This run uses the ASAP7 PDK with modified .lib files. The gates' delay, capacitance and power values were changed, so the results differ from those of the original ASAP7. The other PDK files (.lef, .gds, wire RC) are unchanged.

===== src/rtl/restoring_div16.sv =====
// Multi-cycle unsigned restoring divider, one quotient bit per clock, start/done handshake.
// Optional macro DIV_ZERO_FASTPATH_EN: divide-by-zero finishes in one cycle without iterating.
module restoring_div16 #(
  parameter int WIDTH = 16
) (
  input  logic             clk,
  input  logic             rst,
  input  logic             start,
  input  logic [WIDTH-1:0] dividend,
  input  logic [WIDTH-1:0] divisor,
  output logic [WIDTH-1:0] quotient,
  output logic [WIDTH-1:0] remainder,
  output logic             busy,
  output logic             done,
  output logic             div_by_zero
);

  localparam int CNT_W = $clog2(WIDTH);

  typedef enum logic [1:0] {
    S_IDLE = 2'd0,
    S_RUN  = 2'd1,
    S_DONE = 2'd2
  } state_t;

  state_t             state_q, state_d;
  logic [WIDTH-1:0]   quo_q, quo_d;
  logic [WIDTH-1:0]   rem_q, rem_d;
  logic [WIDTH-1:0]   dvs_q, dvs_d;
  logic [CNT_W-1:0]   cnt_q, cnt_d;
  logic               busy_q, busy_d;
  logic               done_q, done_d;
  logic               dbz_q, dbz_d;
  logic [WIDTH:0]     shifted;
  logic [WIDTH:0]     trial;

  // quo_q starts out holding the dividend; its MSB feeds R while quotient bits shift in at the LSB.
  always_comb begin
    state_d = state_q;
    quo_d   = quo_q;
    rem_d   = rem_q;
    dvs_d   = dvs_q;
    cnt_d   = cnt_q;
    busy_d  = busy_q;
    done_d  = 1'b0;
    dbz_d   = dbz_q;
    shifted = {rem_q, quo_q[WIDTH-1]};
    trial   = shifted - {1'b0, dvs_q};

    case (state_q)
      S_IDLE, S_DONE: begin
        busy_d = 1'b0;
        if (start) begin
          quo_d   = dividend;
          dvs_d   = divisor;
          rem_d   = '0;
          cnt_d   = CNT_W'(WIDTH - 1);
          dbz_d   = 1'b0;
          busy_d  = 1'b1;
          state_d = S_RUN;
`ifdef DIV_ZERO_FASTPATH_EN
          // Zero divisor spends a single non-busy RUN cycle before DONE.
          if (divisor == '0) begin
            busy_d = 1'b0;
            cnt_d  = '0;
          end
`endif
        end else begin
          state_d = S_IDLE;
        end
      end

      S_RUN: begin
        // R never exceeds WIDTH bits after the update, so only trial's sign bit is dropped.
        if (!trial[WIDTH]) begin
          rem_d = trial[WIDTH-1:0];
        end else begin
          rem_d = shifted[WIDTH-1:0];
        end
        quo_d = {quo_q[WIDTH-2:0], ~trial[WIDTH]};
        cnt_d = cnt_q - 1'b1;
        if (cnt_q == '0) begin
          state_d = S_DONE;
          busy_d  = 1'b0;
          done_d  = 1'b1;
          dbz_d   = (dvs_q == '0);
        end
`ifdef DIV_ZERO_FASTPATH_EN
        if (dvs_q == '0) begin
          quo_d   = '1;
          rem_d   = quo_q;
          cnt_d   = '0;
          state_d = S_DONE;
          busy_d  = 1'b0;
          done_d  = 1'b1;
          dbz_d   = 1'b1;
        end
`endif
      end

      default: begin
        state_d = S_IDLE;
        busy_d  = 1'b0;
      end
    endcase
  end

  always_ff @(posedge clk) begin
    if (rst) begin
      state_q <= S_IDLE;
      quo_q   <= '0;
      rem_q   <= '0;
      dvs_q   <= '0;
      cnt_q   <= '0;
      busy_q  <= 1'b0;
      done_q  <= 1'b0;
      dbz_q   <= 1'b0;
    end else begin
      state_q <= state_d;
      quo_q   <= quo_d;
      rem_q   <= rem_d;
      dvs_q   <= dvs_d;
      cnt_q   <= cnt_d;
      busy_q  <= busy_d;
      done_q  <= done_d;
      dbz_q   <= dbz_d;
    end
  end

  assign quotient    = quo_q;
  assign remainder   = rem_q;
  assign busy        = busy_q;
  assign done        = done_q;
  assign div_by_zero = dbz_q;

endmodule

===== config.mk =====
export PLATFORM = asap7
export DESIGN_NAME = restoring_div16
export DESIGN_NICKNAME = d
export VERILOG_FILES = /design/src/rtl/restoring_div16.sv
export SDC_FILE = /design/constraint.sdc
export NUM_CORES = 1
export LEC_CHECK = 0
export BUFFER_PORTS_ARGS = -buffer_cell BUFx2_ASAP7_75t_R
export CAP_MARGIN = 20
export CORE_ASPECT_RATIO = 1.25
export CORE_MARGIN = 2
export CORE_UTILIZATION = 51
export CORNER = WC
export DETAILED_ROUTE_END_ITERATION = 10
export GPL_ROUTABILITY_DRIVEN = 0
export GPL_TIMING_DRIVEN = 0
export PLACE_DENSITY = 0.76
export SLEW_MARGIN = 20
export SYNTH_ARGS = -nofsm -noshare
export SYNTH_HDL_FRONTEND = slang
export SYNTH_SLANG_ARGS = --single-unit
export WC_NLDM_LIB_FILES = /design/modified/asap7sc7p5t_AO_RVT_SS_nldm_211120.lib /design/modified/asap7sc7p5t_INVBUF_RVT_SS_nldm_220122.lib /design/modified/asap7sc7p5t_OA_RVT_SS_nldm_211120.lib /design/modified/asap7sc7p5t_SIMPLE_RVT_SS_nldm_211120.lib /design/modified/asap7sc7p5t_SEQ_RVT_SS_nldm_220123.lib

===== constraint.sdc =====
# times in ps, capacitances in fF
create_clock -name clk -period 1129 [get_ports clk]
set_input_delay 338.7 -clock clk [delete_from_list [all_inputs] [get_ports clk]]
set_output_delay 338.7 -clock clk [all_outputs]
set_load 1 [all_outputs]

===== asap7_excerpts/config.mk =====
# From asap7/config.mk (excerpt)
# A value set with ?= is a default, which the design's own settings replace.
export DONT_USE_CELLS          = *x1p*_ASAP7* *xp*_ASAP7*
export DONT_USE_CELLS          += SDF* ICG*
export IO_PLACER_H             ?= M4
export IO_PLACER_V             ?= M5
export PLACE_DENSITY ?= 0.60
export MIN_ROUTING_LAYER       ?= M2
export MIN_CLK_ROUTING_LAYER   ?= M4
export MAX_ROUTING_LAYER       ?= M7

===== asap7_excerpts/tech.lef =====
# From asap7/lef/asap7_tech_1x_201209.lef (excerpt)
LAYER M2
  TYPE ROUTING ;
  DIRECTION HORIZONTAL ;
  WIDTH 0.018 ;
  PITCH 0.045 0.036 ;
END M2
LAYER M3
  TYPE ROUTING ;
  DIRECTION VERTICAL ;
  PITCH 0.036 ;
  WIDTH 0.018 ;
END M3
LAYER M4
  TYPE ROUTING ;
  DIRECTION HORIZONTAL ;
  PITCH 0.048 ;
  WIDTH 0.024 ;
END M4
LAYER M5
  TYPE ROUTING ;
  DIRECTION VERTICAL ;
  PITCH 0.048 ;
  WIDTH 0.024 ;
END M5
LAYER M6
  TYPE ROUTING ;
  DIRECTION HORIZONTAL ;
  PITCH 0.064 ;
  WIDTH 0.032 ;
END M6
LAYER M7
  TYPE ROUTING ;
  DIRECTION VERTICAL ;
  PITCH 0.064 ;
  WIDTH 0.032 ;
  TYPE ROUTING ;
  DIRECTION VERTICAL ;
END M7
# From asap7/lef/asap7sc7p5t_28_R_1x_220121a.lef (excerpt)
SITE asap7sc7p5t
  CLASS CORE ;
  SIZE 0.054 BY 0.270 ;
END asap7sc7p5t

===== asap7_excerpts/setRC.tcl =====
# From asap7/setRC.tcl (excerpt)
# kohm/um and fF/um, for estimates until the routed wires are extracted.
set_layer_rc -layer M2 -resistance 4.62311E-02 -capacitance 1.84542E-01
set_layer_rc -layer M3 -resistance 3.63251E-02 -capacitance 1.53955E-01
set_layer_rc -layer M4 -resistance 2.03083E-02 -capacitance 1.89434E-01
set_layer_rc -layer M5 -resistance 1.93005E-02 -capacitance 1.71593E-01
set_layer_rc -layer M6 -resistance 1.18619E-02 -capacitance 1.76146E-01
set_layer_rc -layer M7 -resistance 1.25311E-02 -capacitance 1.47030E-01
set_wire_rc -signal -resistance 3.23151E-02 -capacitance 1.73323E-01
set_wire_rc -clock -resistance 5.13971E-02 -capacitance 1.44549E-01

===== asap7_excerpts/modified/cells.lib =====
/* modified .lib: these are not the original PDK's values */
/* Excerpt of the modified library that the flow read. It holds, for a selection of cell families,
   the type with the most instances after synthesis of run 1. It also covers part of the worst setup
   path after layout of run 1. Delay tables are given for some arcs of that path, cut to the rows
   and columns near its slews and loads. Where several tables fit an arc's edges, the slowest sets
   its delay; tables that set no delay on this path are left out. Further tables are examples, with
   their first few index points only. All files have the units and conditions of the first.
   Everything else is left out. */
/* /design/modified/asap7sc7p5t_AO_RVT_SS_nldm_211120.lib (modified) */
library (asap7sc7p5t_AO_RVT_SS_nldm_211120) {
  delay_model : table_lookup;
  capacitive_load_unit (1,ff);
  leakage_power_unit : "1pW";
  time_unit : "1ps";
  voltage_unit : "1V";
  input_threshold_pct_fall : 50;
  input_threshold_pct_rise : 50;
  nom_voltage : 0.63;
  output_threshold_pct_fall : 50;
  output_threshold_pct_rise : 50;
  slew_lower_threshold_pct_fall : 10;
  slew_lower_threshold_pct_rise : 10;
  slew_upper_threshold_pct_fall : 90;
  slew_upper_threshold_pct_rise : 90;
  lu_table_template (delay_template_7x7_x1) {
    variable_1 : input_net_transition;
    variable_2 : total_output_net_capacitance;
  }
  cell (AO32x1_ASAP7_75t_R) {
    area : 0.11664;
    leakage_power () {
      value : 1041.73;
    }
    pin (Y) {
      direction : output;
      function : "(A1 * A2 * A3) + (B1 * B2)";
      max_capacitance : 46.08;
    }
    pin (A1) {
      direction : input;
      capacitance : 0.448299;
      rise_capacitance : 0.445542;
      fall_capacitance : 0.448299;
    }
    pin (A2) {
      direction : input;
      capacitance : 0.36754;
      rise_capacitance : 0.36754;
      fall_capacitance : 0.364965;
    }
    pin (A3) {
      direction : input;
      capacitance : 0.413908;
      rise_capacitance : 0.413908;
      fall_capacitance : 0.410241;
    }
    pin (B1) {
      direction : input;
      capacitance : 0.398776;
      rise_capacitance : 0.398776;
      fall_capacitance : 0.398551;
    }
    pin (B2) {
      direction : input;
      capacitance : 0.35817;
      rise_capacitance : 0.35817;
      fall_capacitance : 0.354148;
    }
  }
  cell (AOI211x1_ASAP7_75t_R) {
    area : 0.17496;
    pin (Y) {
      direction : output;
      function : "(!A1 * !B * !C) + (!A2 * !B * !C)";
      max_capacitance : 46.08;
      timing () {
        related_pin : "C";
        timing_sense : negative_unate;
        timing_type : combinational;
        when : "(!A1 * A2 * !B)";
        cell_rise (delay_template_7x7_x1) {
          index_1 ("10, 20, 40");
          index_2 ("1.44, 2.88");
          values ( \
            "52.6563, 80.0134", \
            "57.7625, 85.1673", \
            "68.9187, 96.3856" \
          );
        }
      }
    }
    pin (A1) {
      direction : input;
      capacitance : 0.730302;
      rise_capacitance : 0.727809;
      fall_capacitance : 0.730302;
    }
    pin (A2) {
      direction : input;
      capacitance : 0.809148;
      rise_capacitance : 0.800027;
      fall_capacitance : 0.809148;
    }
    pin (B) {
      direction : input;
      capacitance : 0.787311;
      rise_capacitance : 0.778927;
      fall_capacitance : 0.787311;
    }
    pin (C) {
      direction : input;
      capacitance : 0.868233;
      rise_capacitance : 0.868233;
      fall_capacitance : 0.865496;
    }
  }
}
/* /design/modified/asap7sc7p5t_INVBUF_RVT_SS_nldm_220122.lib (modified) */
library (asap7sc7p5t_INVBUF_RVT_SS_nldm_211120) {
  lu_table_template (delay_template_7x7_x1) {
    variable_1 : input_net_transition;
    variable_2 : total_output_net_capacitance;
  }
  cell (BUFx2_ASAP7_75t_R) {
    area : 0.0729;
    leakage_power () {
      value : 1206.98;
    }
    pin (Y) {
      direction : output;
      function : "A";
      max_capacitance : 92.16;
    }
    pin (A) {
      direction : input;
      capacitance : 0.55715;
      rise_capacitance : 0.55715;
      fall_capacitance : 0.557013;
    }
  }
  cell (BUFx6f_ASAP7_75t_R) {
    area : 0.1458;
    pin (Y) {
      direction : output;
      function : "A";
      max_capacitance : 184.32;
      timing () {
        related_pin : "A";
        timing_sense : positive_unate;
        timing_type : combinational;
        cell_rise (delay_template_7x7_x1) {
          index_1 ("80, 160");
          index_2 ("2.88, 5.76, 11.52");
          values ( \
            "79.3104, 86.7321, 99.6892", \
            "104.048, 112.074, 125.424" \
          );
        }
      }
    }
    pin (A) {
      direction : input;
      capacitance : 1.23116;
      rise_capacitance : 1.23116;
      fall_capacitance : 1.22982;
    }
  }
  cell (INVx1_ASAP7_75t_R) {
    area : 0.04374;
    leakage_power () {
      value : 473.796;
    }
    pin (Y) {
      direction : output;
      function : "!A";
      max_capacitance : 46.08;
      timing () {
        related_pin : "A";
        timing_sense : negative_unate;
        timing_type : combinational;
        cell_rise (delay_template_7x7_x1) {
          index_1 ("5, 10, 20");
          index_2 ("0.72, 1.44");
          values ( \
            "12.0226, 17.6942", \
            "14.1637, 19.8744", \
            "18.4041, 24.2348" \
          );
        }
      }
    }
    pin (A) {
      direction : input;
      capacitance : 0.700307;
      rise_capacitance : 0.700307;
      fall_capacitance : 0.699516;
    }
  }
}
/* /design/modified/asap7sc7p5t_OA_RVT_SS_nldm_211120.lib (modified) */
library (asap7sc7p5t_OA_RVT_SS_nldm_211120) {
  lu_table_template (delay_template_7x7_x1) {
    variable_1 : input_net_transition;
    variable_2 : total_output_net_capacitance;
  }
  power_lut_template (power_template_7x7_x1) {
    variable_1 : input_transition_time;
    variable_2 : total_output_net_capacitance;
  }
  cell (OA211x2_ASAP7_75t_R) {
    area : 0.11664;
    leakage_power () {
      value : 1324.38;
    }
    pin (Y) {
      direction : output;
      function : "(A1 * B * C) + (A2 * B * C)";
      max_capacitance : 92.16;
      internal_power () {
        related_pin : "C";
        when : "(!A1 * A2 * B)";
        rise_power (power_template_7x7_x1) {
          index_1 ("5, 10, 20");
          index_2 ("1.44, 2.88");
          values ( \
            "0.170161, 0.17462", \
            "0.169361, 0.173833", \
            "0.167952, 0.172779" \
          );
        }
      }
    }
    pin (A1) {
      direction : input;
      capacitance : 0.529446;
      rise_capacitance : 0.526563;
      fall_capacitance : 0.529446;
    }
    pin (A2) {
      direction : input;
      capacitance : 0.563242;
      rise_capacitance : 0.563242;
      fall_capacitance : 0.562715;
    }
    pin (B) {
      direction : input;
      capacitance : 0.426982;
      rise_capacitance : 0.426982;
      fall_capacitance : 0.421124;
    }
    pin (C) {
      direction : input;
      capacitance : 0.438933;
      rise_capacitance : 0.438933;
      fall_capacitance : 0.430875;
    }
  }
  cell (OA31x2_ASAP7_75t_R) {
    area : 0.2187;
    pin (Y) {
      direction : output;
      function : "(A1 * B1) + (A2 * B1) + (A3 * B1)";
      max_capacitance : 92.16;
      timing () {
        related_pin : "A3";
        timing_sense : positive_unate;
        timing_type : combinational;
        cell_fall (delay_template_7x7_x1) {
          index_1 ("20, 40, 80");
          index_2 ("1.44, 2.88");
          values ( \
            "75.7385, 85.977", \
            "85.9326, 96.1148", \
            "100.972, 111.646" \
          );
        }
      }
    }
    pin (A1) {
      direction : input;
      capacitance : 0.960746;
      rise_capacitance : 0.949103;
      fall_capacitance : 0.960746;
    }
    pin (A2) {
      direction : input;
      capacitance : 0.965729;
      rise_capacitance : 0.956784;
      fall_capacitance : 0.965729;
    }
    pin (A3) {
      direction : input;
      capacitance : 1.17479;
      rise_capacitance : 1.17479;
      fall_capacitance : 1.17111;
    }
    pin (B1) {
      direction : input;
      capacitance : 0.545405;
      rise_capacitance : 0.545405;
      fall_capacitance : 0.538735;
    }
  }
}
/* /design/modified/asap7sc7p5t_SIMPLE_RVT_SS_nldm_211120.lib (modified) */
library (asap7sc7p5t_SIMPLE_RVT_SS_nldm_211120) {
  lu_table_template (delay_template_7x7_x1) {
    variable_1 : input_net_transition;
    variable_2 : total_output_net_capacitance;
  }
  power_lut_template (power_template_7x7_x1) {
    variable_1 : input_transition_time;
    variable_2 : total_output_net_capacitance;
  }
  cell (AND3x1_ASAP7_75t_R) {
    area : 0.08748;
    leakage_power () {
      value : 949.914;
    }
    pin (Y) {
      direction : output;
      function : "(A * B * C)";
      max_capacitance : 46.08;
    }
    pin (A) {
      direction : input;
      capacitance : 0.790082;
      rise_capacitance : 0.787746;
      fall_capacitance : 0.790082;
    }
    pin (B) {
      direction : input;
      capacitance : 0.736032;
      rise_capacitance : 0.736032;
      fall_capacitance : 0.722857;
    }
    pin (C) {
      direction : input;
      capacitance : 0.734894;
      rise_capacitance : 0.734894;
      fall_capacitance : 0.719173;
    }
  }
  cell (AND4x2_ASAP7_75t_R) {
    area : 0.11664;
    pin (Y) {
      direction : output;
      function : "(A * B * C * D)";
      max_capacitance : 92.16;
      timing () {
        related_pin : "D";
        timing_sense : positive_unate;
        timing_type : combinational;
        cell_fall (delay_template_7x7_x1) {
          index_1 ("20, 40, 80");
          index_2 ("1.44, 2.88");
          values ( \
            "55.8455, 63.6548", \
            "68.4348, 76.1831", \
            "88.0208, 96.2192" \
          );
        }
      }
    }
    pin (A) {
      direction : input;
      capacitance : 0.794762;
      rise_capacitance : 0.794173;
      fall_capacitance : 0.794762;
    }
    pin (B) {
      direction : input;
      capacitance : 0.734609;
      rise_capacitance : 0.734609;
      fall_capacitance : 0.720877;
    }
    pin (C) {
      direction : input;
      capacitance : 0.729383;
      rise_capacitance : 0.729383;
      fall_capacitance : 0.714345;
    }
    pin (D) {
      direction : input;
      capacitance : 0.754832;
      rise_capacitance : 0.754832;
      fall_capacitance : 0.738085;
    }
  }
  cell (MAJx2_ASAP7_75t_R) {
    area : 0.13122;
    leakage_power () {
      value : 1076.26;
    }
    pin (Y) {
      direction : output;
      function : "(A * B) + (A * C) + (B * C)";
      max_capacitance : 92.16;
      timing () {
        related_pin : "A";
        timing_sense : positive_unate;
        timing_type : combinational;
        cell_rise (delay_template_7x7_x1) {
          index_1 ("5, 10");
          index_2 ("1.44, 2.88");
          values ( \
            "46.9308, 55.6473", \
            "49.1884, 57.8806" \
          );
        }
      }
    }
    pin (A) {
      direction : input;
      capacitance : 0.806026;
      rise_capacitance : 0.805611;
      fall_capacitance : 0.806026;
    }
    pin (B) {
      direction : input;
      capacitance : 1.51703;
      rise_capacitance : 1.50485;
      fall_capacitance : 1.51703;
    }
    pin (C) {
      direction : input;
      capacitance : 1.2798;
      rise_capacitance : 1.2798;
      fall_capacitance : 1.27733;
    }
  }
  cell (NAND2x1_ASAP7_75t_R) {
    area : 0.08748;
    leakage_power () {
      value : 550.746;
    }
    pin (Y) {
      direction : output;
      function : "(!A) + (!B)";
      max_capacitance : 46.08;
      timing () {
        related_pin : "B";
        timing_sense : negative_unate;
        timing_type : combinational;
        cell_rise (delay_template_7x7_x1) {
          index_1 ("20, 40, 80, 160");
          index_2 ("0.72, 1.44, 2.88");
          values ( \
            "29.1297, 37.0507, 52.8991", \
            "38.3551, 48.7836, 65.1093", \
            "51.0833, 65.2583, 87.3583", \
            "68.5114, 88.1057, 118.745" \
          );
        }
      }
    }
    pin (A) {
      direction : input;
      capacitance : 1.03589;
      rise_capacitance : 1.03589;
      fall_capacitance : 0.99951;
    }
    pin (B) {
      direction : input;
      capacitance : 1.03538;
      rise_capacitance : 1.03527;
      fall_capacitance : 1.03538;
    }
  }
  cell (NOR2x1_ASAP7_75t_R) {
    area : 0.08748;
    leakage_power () {
      value : 527.487;
    }
    pin (Y) {
      direction : output;
      function : "(!A * !B)";
      max_capacitance : 46.08;
      timing () {
        related_pin : "A";
        timing_sense : negative_unate;
        timing_type : combinational;
        cell_rise (delay_template_7x7_x1) {
          index_1 ("5, 10");
          index_2 ("0.72, 1.44, 2.88");
          values ( \
            "19.8015, 26.4046, 39.4668", \
            "22.1191, 28.7712, 41.887" \
          );
        }
      }
    }
    pin (A) {
      direction : input;
      capacitance : 1.25987;
      rise_capacitance : 1.22354;
      fall_capacitance : 1.25987;
    }
    pin (B) {
      direction : input;
      capacitance : 1.28058;
      rise_capacitance : 1.28058;
      fall_capacitance : 1.27827;
    }
  }
  cell (OR3x1_ASAP7_75t_R) {
    area : 0.08748;
    leakage_power () {
      value : 564.818;
    }
    pin (Y) {
      direction : output;
      function : "(A) + (B) + (C)";
      max_capacitance : 46.08;
    }
    pin (A) {
      direction : input;
      capacitance : 0.576638;
      rise_capacitance : 0.576638;
      fall_capacitance : 0.575861;
    }
    pin (B) {
      direction : input;
      capacitance : 0.536448;
      rise_capacitance : 0.529524;
      fall_capacitance : 0.536448;
    }
    pin (C) {
      direction : input;
      capacitance : 0.536995;
      rise_capacitance : 0.527614;
      fall_capacitance : 0.536995;
    }
  }
  cell (OR5x1_ASAP7_75t_R) {
    area : 0.11664;
    pin (Y) {
      direction : output;
      function : "(A) + (B) + (C) + (D) + (E)";
      max_capacitance : 46.08;
      timing () {
        related_pin : "B";
        timing_sense : positive_unate;
        timing_type : combinational;
        cell_fall (delay_template_7x7_x1) {
          index_1 ("10, 20, 40");
          index_2 ("0.72, 1.44, 2.88");
          values ( \
            "106.129, 117.767, 136.278", \
            "109.041, 120.707, 139.149", \
            "115.092, 126.779, 145.195" \
          );
        }
      }
    }
    pin (A) {
      direction : input;
      capacitance : 0.507211;
      rise_capacitance : 0.507211;
      fall_capacitance : 0.505025;
    }
    pin (B) {
      direction : input;
      capacitance : 0.456476;
      rise_capacitance : 0.449928;
      fall_capacitance : 0.456476;
    }
    pin (C) {
      direction : input;
      capacitance : 0.454854;
      rise_capacitance : 0.44633;
      fall_capacitance : 0.454854;
    }
    pin (D) {
      direction : input;
      capacitance : 0.456198;
      rise_capacitance : 0.446158;
      fall_capacitance : 0.456198;
    }
    pin (E) {
      direction : input;
      capacitance : 0.495254;
      rise_capacitance : 0.484175;
      fall_capacitance : 0.495254;
    }
  }
  cell (XNOR2x2_ASAP7_75t_R) {
    area : 0.16038;
    leakage_power () {
      value : 2361.57;
    }
    pin (Y) {
      direction : output;
      function : "(A * B) + (!A * !B)";
      max_capacitance : 92.16;
      timing () {
        related_pin : "B";
        timing_sense : negative_unate;
        timing_type : combinational;
        when : "!A";
        cell_fall (delay_template_7x7_x1) {
          index_1 ("20, 40, 80");
          index_2 ("5.76, 11.52");
          values ( \
            "121.421, 148.08", \
            "130.734, 157.373", \
            "143.967, 170.629" \
          );
        }
      }
      internal_power () {
        related_pin : "B";
        when : "!A";
        rise_power (power_template_7x7_x1) {
          index_1 ("5, 10, 20");
          index_2 ("1.44, 2.88");
          values ( \
            "0.345383, 0.350311", \
            "0.342223, 0.347047", \
            "0.339105, 0.343957" \
          );
        }
      }
    }
    pin (A) {
      direction : input;
      capacitance : 0.929257;
      rise_capacitance : 0.928418;
      fall_capacitance : 0.929257;
    }
    pin (B) {
      direction : input;
      capacitance : 0.884555;
      rise_capacitance : 0.884555;
      fall_capacitance : 0.796857;
    }
  }
}
/* /design/modified/asap7sc7p5t_SEQ_RVT_SS_nldm_220123.lib (modified) */
library (asap7sc7p5t_SEQ_RVT_SS_nldm_220123) {
  lu_table_template (delay_template_7x7) {
    variable_1 : input_net_transition;
    variable_2 : total_output_net_capacitance;
  }
  power_lut_template (passive_power_template_7x1) {
    variable_1 : input_transition_time;
  }
  cell (DFFHQNx1_ASAP7_75t_R) {
    area : 0.2916;
    leakage_power () {
      value : 1574.12;
    }
    pin (QN) {
      direction : output;
      function : "IQN";
      max_capacitance : 46.08;
      timing () {
        related_pin : "CLK";
        timing_sense : non_unate;
        timing_type : rising_edge;
        cell_rise (delay_template_7x7) {
          index_1 ("40, 80, 160");
          index_2 ("0.72, 1.44, 2.88");
          values ( \
            "95.7918, 104.796, 119.561", \
            "107.982, 117.02, 131.789", \
            "125.337, 134.37, 149.139" \
          );
        }
      }
    }
    pin (CLK) {
      direction : input;
      capacitance : 0.433239;
      rise_capacitance : 0.43317;
      fall_capacitance : 0.433239;
      internal_power () {
        when : "(!D * !QN)";
        fall_power (passive_power_template_7x1) {
          index_1 ("5, 10");
          values ( \
            "0.397146, 0.395295" \
          );
        }
      }
    }
    pin (D) {
      direction : input;
      capacitance : 0.508984;
      rise_capacitance : 0.508984;
      fall_capacitance : 0.503097;
    }
    ff (IQN,IQNN) {
      clocked_on : "CLK";
      next_state : "!D";
    }
  }
}

Results with the modified .lib:
Yosys cells after proc, flatten, opt, wreduce, memory -nomap -nowiden

Index checks and enable logic that the tools add are counted.

Muxes and demuxes: 17
Reduce and logical (&&, ||, !) cells: 9
Add/subtract/negate cells: 2
Bitwise operators: 2
Equal/unequal tests: 4

Operator list:

| kind                | count |
|---|---|
| $pmux 16 s2         | 2 |
| $mux 16             | 3 |
| $sub 17x16->17      | 1 |
| $logic_not 16->1    | 1 |
| $pmux 4 s2          | 1 |
| $mux 1              | 6 |
| $logic_not 4->1     | 1 |
| $mux 4              | 1 |
| $ne 2x2->1 const B  | 2 |
| $pmux 1 s2          | 2 |
| $pmux 2 s2          | 1 |
| $reduce_and 2->1    | 2 |
| $reduce_or 2->1     | 2 |
| $sub 4x1->4 const B | 1 |
| $reduce_and 3->1    | 1 |
| $eq 2x1->1 const B  | 1 |
| $eq 2x2->1 const B  | 1 |
| $logic_not 2->1     | 1 |
| $mux 2              | 1 |
| $not 1->1           | 2 |
| $reduce_bool 2->1   | 1 |

Bits in registers: 57
Output and inout bits: 35
Logic and storage cells: 42
Input bits: 35

Logic depth before layout (Yosys ltp)

Gate-level depths: netlist of run 1.

Depth in word-level cells: 4
Depth in mapped cells: 12

Least setup slack after synthesis of run 1

Ideal clock, no wire load.

Kind: register to register
Start point: register dvs_q[0]
End point: register rem_q[13] (netlist: remainder[13])
Data required time: 1,092.9 ps
Setup slack: -24.2 ps
Arrival: 1,117.1 ps
Cell stages (with the launch flop): 13
Buffers on the path: 2
Period minus slack after synthesis: 1,153.2 ps
Cell sequence: DFFHQNx1 -> INVx1 -> AND2x2 -> FAx1 -> MAJx2 -> MAJx2 -> AO21x2 -> AOI211x1 -> BUFx6f -> XNOR2x2 -> BUFx6f -> OR5x1 -> NAND2x1

Longest elaborated chain between the ends: 3

Ends and longest elaborated chain:

| element                  | RTL line | text |
|---|---|---|
| start: declaration       | 29       | `logic [WIDTH-1:0] dvs_q, dvs_d;` |
| start signal: assignment | 122      | `dvs_q <= dvs_d;` |
| $sub 17x16->17           | 48       | `trial = shifted - {1'b0, dvs_q};` |
| $mux 16                  | 75       | `if (!trial[WIDTH]) begin` |
| $pmux 16 s2              | 50       | `case (state_q)` |
| end signal: assignment   | 121      | `rem_q <= rem_d;` |
| end: declaration         | 28       | `logic [WIDTH-1:0] rem_q, rem_d;` |

No other way between the ends.
A chain may end at the register's enable or synchronous reset.

Final worst setup path of run 1

Start point: register dvs_q[10]
End point: register rem_q[13] (netlist: remainder[13])

Same word-level chain as after synthesis.

Cells and area after synthesis of run 1, for the excerpt's cell types

Cells by type:

| library cell                  | count | area (µm²) |
|---|---|---|
| DFFHQNx1                      | 56    | 16.330 |
| INVx1                         | 46    | 2.012 |
| NAND2x1                       | 31    | 2.712 |
| OA211x2                       | 26    | 3.033 |
| AND3x1                        | 26    | 2.274 |
| BUFx2                         | 25    | 1.822 |
| XNOR2x2                       | 22    | 3.528 |
| AO32x1                        | 21    | 2.449 |
| OR3x1                         | 14    | 1.225 |
| NOR2x1                        | 7     | 0.612 |
| MAJx2                         | 6     | 0.787 |
| AND4x2                        | 5     | 0.583 |
| AOI211x1                      | 3     | 0.525 |
| BUFx6f                        | 3     | 0.437 |
| OA31x2                        | 1     | 0.219 |
| OR5x1                         | 1     | 0.117 |
| types not in the excerpt (30) | 125   | 14.886 |
| total                         | 418   | 53.552 |

Worst setup path after layout of run 1, arc by arc

Loads are pin plus wire capacitance. Wire resistance can move a delay away from a plain table lookup.

Kind: register to register
Launch clock arrival: 177.3 ps

Arcs:

| library cell | pins    | edge in and out | wire delay to the input (ps) | input transition (ps) | load capacitance (fF) | cell delay (ps) |
|---|---|---|---|---|---|---|
| DFFHQNx1     | CLK->QN | rise->rise      | 0.0                          | 86.1                  | 2.15                  | 125.6 |
| XNOR2x2      | A->Y    | rise->fall      | 0.2                          | 58.2                  | 3.75                  | 127.8 |
| AND4x2       | D->Y    | fall->fall      | 0.4                          | 54.2                  | 2.30                  | 80.0 |
| OA211x2      | C->Y    | fall->fall      | 0.2                          | 33.2                  | 1.57                  | 124.2 |
| OA31x2       | A3->Y   | fall->fall      | 0.2                          | 46.8                  | 0.95                  | 85.0 |
| AOI211x1     | C->Y    | fall->rise      | 0.1                          | 33.5                  | 1.75                  | 71.1 |
| BUFx6f       | A->Y    | rise->rise      | 0.3                          | 105.5                 | 2.76                  | 86.8 |
| XNOR2x2      | B->Y    | rise->fall      | 0.3                          | 31.6                  | 8.98                  | 141.3 |
| BUFx6f       | A->Y    | fall->fall      | 0.7                          | 100.4                 | 4.08                  | 95.9 |
| OR5x1        | B->Y    | fall->fall      | 0.4                          | 34.3                  | 1.33                  | 123.2 |
| NAND2x1      | B->Y    | fall->rise      | 0.2                          | 56.1                  | 0.71                  | 43.3 |

Arrival: 1,284.6 ps
Data required time: 1,283.1 ps
Setup slack: -1.5 ps

Results with the modified .lib:
==> results of run 1 <==
[metrics by stage]
stage | hold WS, ps | std cells | setup TNS (ps) | setup WS (ps)
after floorplan | 159 | 418 | -1.69 | -1.69
after global placement | 165 | 568 | -1077 | -111
after detailed placement | 167 | 568 | -1062 | -109
after CTS | 154 | 596 | -0.270 | -0.270
after global routing | 152 | 603 | -95.3 | -25.8
final | 145 | 603 | -1.52 | -1.52
[sequential cells by signal, indices dropped and copies added, names as in the netlist]
name and cells:
cnt_q 4, busy 1, quotient 16, remainder 16, dvs_q 16, div_by_zero 1, done 1, state_q 1
[cells in the final DEF, fill, tap and decap left out, types with 3 or more instances in the layout]
cell type / count
AO221x2: 3
BUFx2: 115
AND5x1: 4
DFFHQNx1: 56
AOI211x1: 3
OA21x2: 21
BUFx6f: 4
AO22x1: 5
NAND3x1: 4
OA211x2: 26
NOR2x1: 7
BUFx8: 4
BUFx4: 5
AND2x2: 20
AO31x2: 3
OR3x1: 14
XOR2x2: 9
MAJx2: 6
AND4x2: 5
OR2x2: 6
AO32x1: 21
XNOR2x2: 22
BUFx3: 8
AND3x1: 26
AOI21x1: 4
AND4x1: 5
AO21x1: 10
NAND2x1: 31
INVx1: 45
AO221x1: 3
OA33x2: 3
[cells in the mapped netlist (3+ instances only)]
library cell	n	area, sq um
AND3x1	26	2.27
AND4x2	5	0.583
OR3x1	14	1.22
DFFHQNx1	56	16.3
BUFx2	25	1.82
AO221x2	3	0.481
NAND2x1	31	2.71
AND5x1	4	0.467
AO22x1	5	0.656
OR2x2	6	0.525
OA33x2	3	0.437
BUFx8	3	0.525
AO32x1	21	2.45
OA211x2	26	3.03
AND4x1	5	0.510
AO31x2	3	0.700
AOI211x1	3	0.525
NAND3x1	4	0.642
INVx1	46	2.01
AND2x2	21	1.84
AOI21x1	4	0.467
OA21x2	21	2.14
BUFx6f	3	0.437
AO221x1	3	0.437
NOR2x1	7	0.612
XOR2x2	9	1.44
MAJx2	6	0.787
XNOR2x2	22	3.53
AO21x1	10	0.875
BUFx3	3	0.262
[per-layer routing]
layer / share of wire, % / global-route usage (%) / up-vias / routed length [um]
M4: 12 / 3.19 / 54 / 158
M1: - / - / 1686 / -
M6: 0 / 0 / 0 / 0
M3: 52 / 16.7 / 343 / 694
M7: 0 / 0 / - / 0
M2: 32 / 14.6 / 2390 / 426
M5: 3.5 / 2.30 / 0 / 46
[final cells by class]
cell class	count	area (sq um)	share of cell area, %
Sequential cell	56	16.3	25.5
Tap cell	82	2.39	3.74
Multi-Input combinational cell	280	32.0	50.1
Clock inverter	1	0.0729	0.114
Timing Repair Buffer	96	7.13	11.2
Clock buffer	7	0.758	1.19
Buffer	34	3.11	4.86
Inverter	47	2.08	3.26
[power by group]
group	leakage (nW)	total (mW)	internal, mW	switching [mW]
clock	8.71	0.0209	0.00637	0.0145
sequential	75.6	0.0491	0.0454	0.00358
combinational	407	0.0661	0.0320	0.0337
[timing repair]
action,4_1_cts,5_1_grt
pin swaps,10,4
setup buffers,19,7
gates cloned,1,1
endpoints found under the setup margin,16,10
resized for setup,3,3
[worst reg2reg max path, delay by kind of cell (launching register included)]
kind	cells	stage delay, ps
buffers and inverters	2	184
AND/OR/NAND/NOR	3	248
XOR/XNOR	2	270
flip-flops	1	126
AO/OA/AOI/OAI	3	281
[cell families (layout without fill, tap and decap cells)]
group,Yosys count,in the layout
adder cells (fa/ha/maj),7,7
flip-flops,56,56
buffers and inverters,82,185
AO/OA/AOI/OAI,112,112
AND/OR/NAND/NOR,130,130
XOR/XNOR,31,31
[worst paths after layout]
path         depth (start not counted)  slack [ps]          from             to
max                                 10          -2     dvs_q[10]  remainder[13]
min                                  2         145  remainder[7]   remainder[8]
max reg2reg                         10          -2     dvs_q[10]  remainder[13]
min reg2reg                          2         145  remainder[7]   remainder[8]
==> out/metrics.cfg, run 1 <==
[run_status]
status = finished, violations left
violations = negative setup slack

[timing]
fin_crit_sh_pct = 100
finClkSkew_ps = 14.1
slew_viol_final = 0
max_freq_mhz = 885
timing.final.ws_setup_ps = -1.52
setup_viol = 1
period_minus_slack_ps = 1131
worst_pin_slew_ps = 191
rsz0062_at_grt = yes
maxSlewHeadroom_pct = 40.3
finalHoldViolCount = 0

[yosys]
yosysSeqAreaShare_pct = 30.5
synth-compound-area-share_pct = 25.7
ys_types = 46
synth_comb_area_leader = compound AO/OA/AOI/OAI gates
synthXorXnorAreaFrac_pct = 9.28
syn_area_sq_um = 53.6
synth-simple-area-share_pct = 22.9
syn_nets = 454
ys_warn_count = 1
synth_fa_ha_area_share_pct = 1.85
synth.ff_latch_count = 56
ys.flop_type = DFFHQNx1
async_reset_ff_share_pct = 0
syn_avg_cell_area_sq_um = 0.128
syn_inst = 418

[route]
detail-route-antenna-nets = 0
viasPerCell = 7.42
vias = 4473
first_pass_iters = 4
wl_per_cell_um = 2.20
drc = 0
drt_iter0_drc = 120
drt_wl_total_um = 1330

[clocking]
clock_latency_ps = 180
cts_root_buf = BUFx4
clockBufferDepth = 2
postCtsHoldBufs = 0
cts-buffers-inserted = 5
cts_tree = built
clk_pin_slew_ps = 89
h-tree-depth = 2
cts.sinks = 56

[cells_and_area]
diodes = 0
finalCoreUtilization_pct = 63.6
fin_nets = 556
nFillCells = 525
finish.instance_area_sq_um = 63.9
synthToLayoutAreaGrowth_pct = 19.4
drive_gt1_share_pct = 52.0

[worst_setup_path]
critPathKind = flop to flop
critical_path_arrival_ps = 1285
critPathSlowestCell = XNOR2x2
max_stage_delay_ps = 141
crit_chain = XNOR2x2, AND4x2, OA211x2, OA31x2, AOI211x1, BUFx6f, XNOR2x2, BUFx6f, OR5x1, NAND2x1
critPathCaptureType = flop
required_ps = 1283
worst_path_dominant_cell_family = compound AO/OA/AOI/OAI gates
crit_buf_inv = 2
worst_setup_path_start_kind = flop
worstPathMaxFanout = 8

[global_route]
grt_usage_pct = 7.61
grt_pass1_wl_um = 2040
grt_max_degree = 17
grt_pass1_vias = 4057
overflow = 0

[power]
cellPowerDensity_nw_per_um2 = 2130
power.leakage_nw = 492
power.total_mw = 0.136
ir_drop_uv = 906

[floorplan]
die-area_sq_um = 203
chipHeight_um = 15.5
start_util_pct = 53.3
ios = 70
core-area_sq_um = 100
num_rows = 41
die_x_um = 13.2

[place]
hpwlAfterDp_um = 996
portBuffers = 68
dpl-instance-area_sq_um = 61.0

[flow_run]
cap_violations = 0

[worst_hold_path]
hold_class = flop to flop

No activity file was read; power rests on OpenSTA's default activity.
==> run 2: changes to the inputs <==
--- a/config.mk
+++ b/config.mk
@@ -5,6 +5,7 @@
 export SDC_FILE = /design/constraint.sdc
 export NUM_CORES = 1
 export LEC_CHECK = 0
+export ABC_AREA = 1
 export BUFFER_PORTS_ARGS = -buffer_cell BUFx2_ASAP7_75t_R
 export CAP_MARGIN = 20
 export CORE_ASPECT_RATIO = 1.25
@@ -19,4 +20,5 @@
 export SYNTH_ARGS = -nofsm -noshare
 export SYNTH_HDL_FRONTEND = slang
 export SYNTH_SLANG_ARGS = --single-unit
+export TNS_END_PERCENT = 10
 export WC_NLDM_LIB_FILES = /design/modified/asap7sc7p5t_AO_RVT_SS_nldm_211120.lib /design/modified/asap7sc7p5t_INVBUF_RVT_SS_nldm_220122.lib /design/modified/asap7sc7p5t_OA_RVT_SS_nldm_211120.lib /design/modified/asap7sc7p5t_SIMPLE_RVT_SS_nldm_211120.lib /design/modified/asap7sc7p5t_SEQ_RVT_SS_nldm_220123.lib
Results with the modified .lib:
==> out/metrics.cfg, run 2 <==
[run_status]
status = completed

[timing]
setup_viol = 0
finalHoldViolCount = 0
slew_viol_final = 0
maxSlewHeadroom_pct = 28.2
period_minus_slack_ps = 1089
fin_crit_sh_pct = 96.5
worst_pin_slew_ps = 230
finClkSkew_ps = 14.4
max_freq_mhz = 918

[worst_hold_path]
min_path_cells = 1
hold_class = flop to flop
hold_start = dvs_q[14]

[global_route]
grt_usage_pct = 7.42
grt_pass1_vias = 4268
grt_pass1_wl_um = 2080
overflow = 0
grt_max_degree = 18

[worst_setup_path]
critPathCaptureType = flop
max_stage_delay_ps = 155
rr_startpoint = quotient[15]
r2r_cells = 12
crit_chain = NAND2x2, INVx1, FAx1, NAND2x1, AOI21x1, NAND2x2, AOI21x1, OAI21x1, BUFx2, AOI21x1, OAI21x1, AOI21x1
critPathKind = flop to flop
required_ps = 1271
worstPathMaxFanout = 5
worst_setup_path_start_kind = flop
cp_common_cell = AOI21x1
critPathSlowestCell = DFFHQNx2
crit_path_start = quotient[15]
critical_path_arrival_ps = 1232

[clocking]
clk_pin_slew_ps = 91
postCtsHoldBufs = 0
clockBufferDepth = 2
cts_tree = built
clock_latency_ps = 182
cts.sinks = 56
cts_root_buf = BUFx4
h-tree-depth = 2
cts-buffers-inserted = 5

[floorplan]
die_x_um = 13.6
core-area_sq_um = 110
ios = 70
chipHeight_um = 15.9
die-area_sq_um = 216
num_rows = 43
start_util_pct = 52.8

[route]
first_pass_iters = 4
drt_wl_total_um = 1310
vias = 4502
detail-route-antenna-nets = 0
drt_iter0_drc = 103
viasPerCell = 6.72
drc = 0
wl_per_cell_um = 1.95

[cells_and_area]
layout_commonest_cell = BUFx2
finish.instance_area_sq_um = 68.4
multi_input_area_sq_um = 36.2
register_area_sq_um = 16.3
final_cell_mix = BUFx2, INVx1, AOI21x1
fin_nets = 619
final_cell_count_no_fill = 670
diodes = 0
nFillCells = 618
synthToLayoutAreaGrowth_pct = 17.4
drive_gt1_share_pct = 39.6

[place]
portBuffers = 69
placedCellCount = 651
hpwlAfterDp_um = 1070
dpl-instance-area_sq_um = 66.5

[power]
sw_frac_of_total_pct = 44.6
pwr-share-seq_pct = 33.1
power_frac_comb_pct = 52.8
power.leakage_nw = 512
power.share.clock_pct = 14.1
ir_drop_uv = 954
p_int_mw = 0.0834
cellPowerDensity_nw_per_um2 = 2220
power_switching_mw = 0.0675

[yosys]
yosysSeqAreaShare_pct = 28.0
synth_area_leader_cell = DFFHQNx1
ys_warn_count = 1
syn_area_sq_um = 58.2
synthMostInstantiatedCell = INVx1
synth_area_leaders = DFFHQNx1, AOI21x1, NOR2x1, OA21x2, INVx1
ys_top_cells_by_count = INVx1, AOI21x1, DFFHQNx1
syn_nets = 522
async_reset_ff_share_pct = 0
synth.ff_latch_count = 56
ys.flop_type = DFFHQNx1
syn_avg_cell_area_sq_um = 0.120
synth_top_area_share_pct = 28.0
syn_inst = 486
ys_types = 30

[flow_run]
cap_violations = 0

-- run 2: changes by cell type in the layout (fill, tap and decap cells not counted), moves of 14 or more --
cell     before  now
AND3x1       26    4
OR3x1        14    0
AOI21x1       4   62
BUFx2       115   98
OA21x2       21   42
OA211x2      26    2
OAI21x1       2   23
INVx1        45   78
NOR2x1        7   52
-- run 2: repair_timing --
action / 4_1_cts / 5_1_grt
pin swaps: 1 / 4
setup buffers: 4 / 9
gates resized for setup: 2 / 1
endpoints found under the setup margin: 14 / 16
-- run 2: path summary, 6_finish.rpt --
check | endpoint | slack, ps
worst max-delay path | remainder[1] | 40
worst min-delay path | dvs_q[14] | 143
worst max register to register | remainder[1] | 40
worst min register to register | dvs_q[14] | 143
-- run 2: area by class of cell --
cell class              count  share of cell area [%]
clock buffers               6                    1.00
clock inverters             2                   0.213
repair buffers             90                    9.85
plain buffers              24                    3.20
well taps                  86                    3.67
inverters                  80                    5.18
flip-flops and latches     56                    23.9
multi-input cells         326                    53.0
-- run 2: worst max-delay path, delay by kind of cell (launching register included) --
family          cells  cell delay (ps)
flops               1              155
simple gates        3              165
compound gates      6              470
fa+ha+maj           1               81
buf+inv             2              175
-- run 2: per-stage QoR --
stage | setup slack, ps | util (%) | setup TNS (ps) | total power [mW] | hold WS, ps
after floorplan | 115 | - | 0 | 0.118 | 134
after global placement | -66.5 | 59.6 | -409 | 0.128 | 142
after detailed placement | -66.2 | 60.3 | -647 | 0.130 | 144
after CTS | 0.578 | 61.3 | 0 | 0.151 | 145
after global routing | -2.05 | 62.0 | -2.07 | 0.157 | 153
final | 39.8 | 62.0 | 0 | 0.151 | 143
-- run 2: routing by layer --
layer	vias to the layer above	global-route usage, %	routed length, um
M5	0	2.20	49
M7	-	0	0
M1	1766	-	-
M6	0	0	0
M2	2439	15.5	470
M4	41	2.89	129
M3	256	15.4	656
-- run 2: power by group through the flow --
stage	clock network (mW)	registers [mW]	logic [mW]
floorplan	0	0.0512	0.0667
global placement	0	0.0517	0.0764
detailed placement	0	0.0518	0.0781
CTS	0.0215	0.0503	0.0793
global route	0.0227	0.0506	0.0838
finish	0.0213	0.0502	0.0799
-- run 2: logic make-up after synthesis --
family / count (synthesis) / share of synthesized area, %
AO/OA/AOI/OAI: 157 / 30.0
XOR/XNOR: 29 / 8.04
adder cells (fa/ha/maj): 11 / 2.60
flip-flops: 56 / 28.0
buffers and inverters: 104 / 9.84
AND/OR/NAND/NOR: 129 / 21.5
==> run 3: changes to the inputs <==
--- a/config.mk
+++ b/config.mk
@@ -6,16 +6,16 @@
 export NUM_CORES = 1
 export LEC_CHECK = 0
 export ABC_AREA = 1
-export BUFFER_PORTS_ARGS = -buffer_cell BUFx2_ASAP7_75t_R
 export CAP_MARGIN = 20
 export CORE_ASPECT_RATIO = 1.25
 export CORE_MARGIN = 2
 export CORE_UTILIZATION = 51
 export CORNER = WC
 export DETAILED_ROUTE_END_ITERATION = 10
+export DONT_BUFFER_PORTS = 1
 export GPL_ROUTABILITY_DRIVEN = 0
 export GPL_TIMING_DRIVEN = 0
-export PLACE_DENSITY = 0.76
+export PLACE_DENSITY = 0.7
 export SLEW_MARGIN = 20
 export SYNTH_ARGS = -nofsm -noshare
 export SYNTH_HDL_FRONTEND = slang
Results with the modified .lib:
==> out/metrics.cfg, run 3 (synthesized netlist as in run 2, its figures left out) <==
[run_status]
status = completed

[route]
wl_per_cell_um = 2.09
detail-route-antenna-nets = 0
drc = 0
vias = 4152
first_pass_iters = 4
drt_wl_total_um = 1260
m3WireLength_um = 622
drt-m2-wl_um = 422
m4_length_um = 155
drt_iter0_drc = 57
viasPerCell = 6.92

[cells_and_area]
drive_gt1_share_pct = 30.9
nFillCells = 609
synthToLayoutAreaGrowth_pct = 8.39
finish.instance_area_sq_um = 63.1
diodes = 0
finalCoreUtilization_pct = 57.2
layout_commonest_cell = INVx1
fin_nets = 549
final_cell_mix = INVx1, AOI21x1, DFFHQNx1

[floorplan]
chipHeight_um = 15.9
ios = 70
die_x_um = 13.6
core-area_sq_um = 110
die-area_sq_um = 216
num_rows = 43
start_util_pct = 52.8

[timing]
period_minus_slack_ps = 1088
setup_viol = 0
worst_pin_slew_ps = 230
finalHoldViolCount = 0
rsz0062_at_grt = yes
maxSlewHeadroom_pct = 28.2
slew_viol_final = 0
finClkSkew_ps = 14.5
max_freq_mhz = 919
fin_crit_sh_pct = 96.4

[clocking]
postCtsHoldBufs = 0
cts_tree = built
h-tree-depth = 2
cts-buffers-inserted = 5
cts_root_buf = BUFx4
cts.sinks = 56
clockBufferDepth = 2
clock_latency_ps = 181
clk_pin_slew_ps = 95

[global_route]
grt_pass1_vias = 3842
grt_max_degree = 19
grt_pass1_wl_um = 1940
grt_usage_pct = 7.07
overflow = 0

[worst_setup_path]
path_depth = 15
cp_common_cell = AOI21x1
required_ps = 1279
crit_chain = INVx1, NAND2x1, INVx1, FAx1, INVx1, AOI21x1, OAI21x1, NOR2x1, OAI21x1, AOI21x1, NOR2x2, BUFx6f, AOI21x1, AOI21x1, NOR2x1
worst_path_dominant_cell_family = compound AO/OA/AOI/OAI gates
worstPathMaxFanout = 7
critical_path_arrival_ps = 1238
critPathCaptureType = flop
crit_buf_inv = 4
worst_setup_path_start_kind = flop
max_stage_delay_ps = 121
critPathKind = flop to flop
r2r_cells = 15
critPathSlowestCell = DFFHQNx1

[place]
portBuffers = 0
hpwlAfterDp_um = 1050
dpl-instance-area_sq_um = 61.5

[power]
power.leakage_nw = 446
ir_drop_uv = 843
cellPowerDensity_nw_per_um2 = 2350

[worst_hold_path]
min_path_cells = 1
hold_class = flop to flop

[flow_run]
cap_violations = 0

[run 3: cell type report]
class	instances	area (sq um)	share of cell area [%]
buffer	24	2.19	3.47
multi-input combinational	326	36.2	57.3
inverter	80	3.54	5.61
timing repair buffer	20	1.62	2.56
sequential	56	16.3	25.9
tap	86	2.51	3.97
clock buffer	5	0.510	0.809
clock inverter	3	0.248	0.393
[run 3: path summary, 6_finish.rpt]
check	from	to	slack, ps
min reg2reg	dvs_q[14]	dvs_q[14]	148
min	dvs_q[14]	dvs_q[14]	148
max reg2reg	dvs_q[0]	remainder[12]	41
max	dvs_q[0]	remainder[12]	41
[run 3: per-layer routing]
layer / share of wire [%] / GRT usage, %
M2: 34 / 12.9
M3: 50 / 15.1
M4: 12 / 4.20
M5: 4.5 / 2.09
M6: 0 / 0
M7: 0 / 0
[run 3: through the flow]
step	worst slack (ps)	power, mW	std cells	hold WS [ps]	setup TNS (ps)
2_1_floorplan	115	0.118	486	134	0
3_3_place_gp	1.15	0.125	572	148	0
3_5_place_dp	-48.0	0.127	582	148	-137
4_1_cts	15.0	0.147	594	150	0
5_1_grt	-7.79	0.154	600	158	-26.0
6_report	41.0	0.148	600	148	0
[run 3: what timing repair did]
| item | 4_1_cts | 5_1_grt |
|---|---|---|
| hold endpoints to repair | 0 | 0 |
| endpoints found under the setup margin | 10 | 13 |
| setup buffers | 4 | 6 |
| pin swaps | 3 | 4 |
| gates resized for setup | 2 | 1 |
[run 3: where the power goes]
group / internal (mW) / switching, mW
logic: 0.0294 / 0.0470
registers: 0.0461 / 0.00400
clock network: 0.00527 / 0.0159
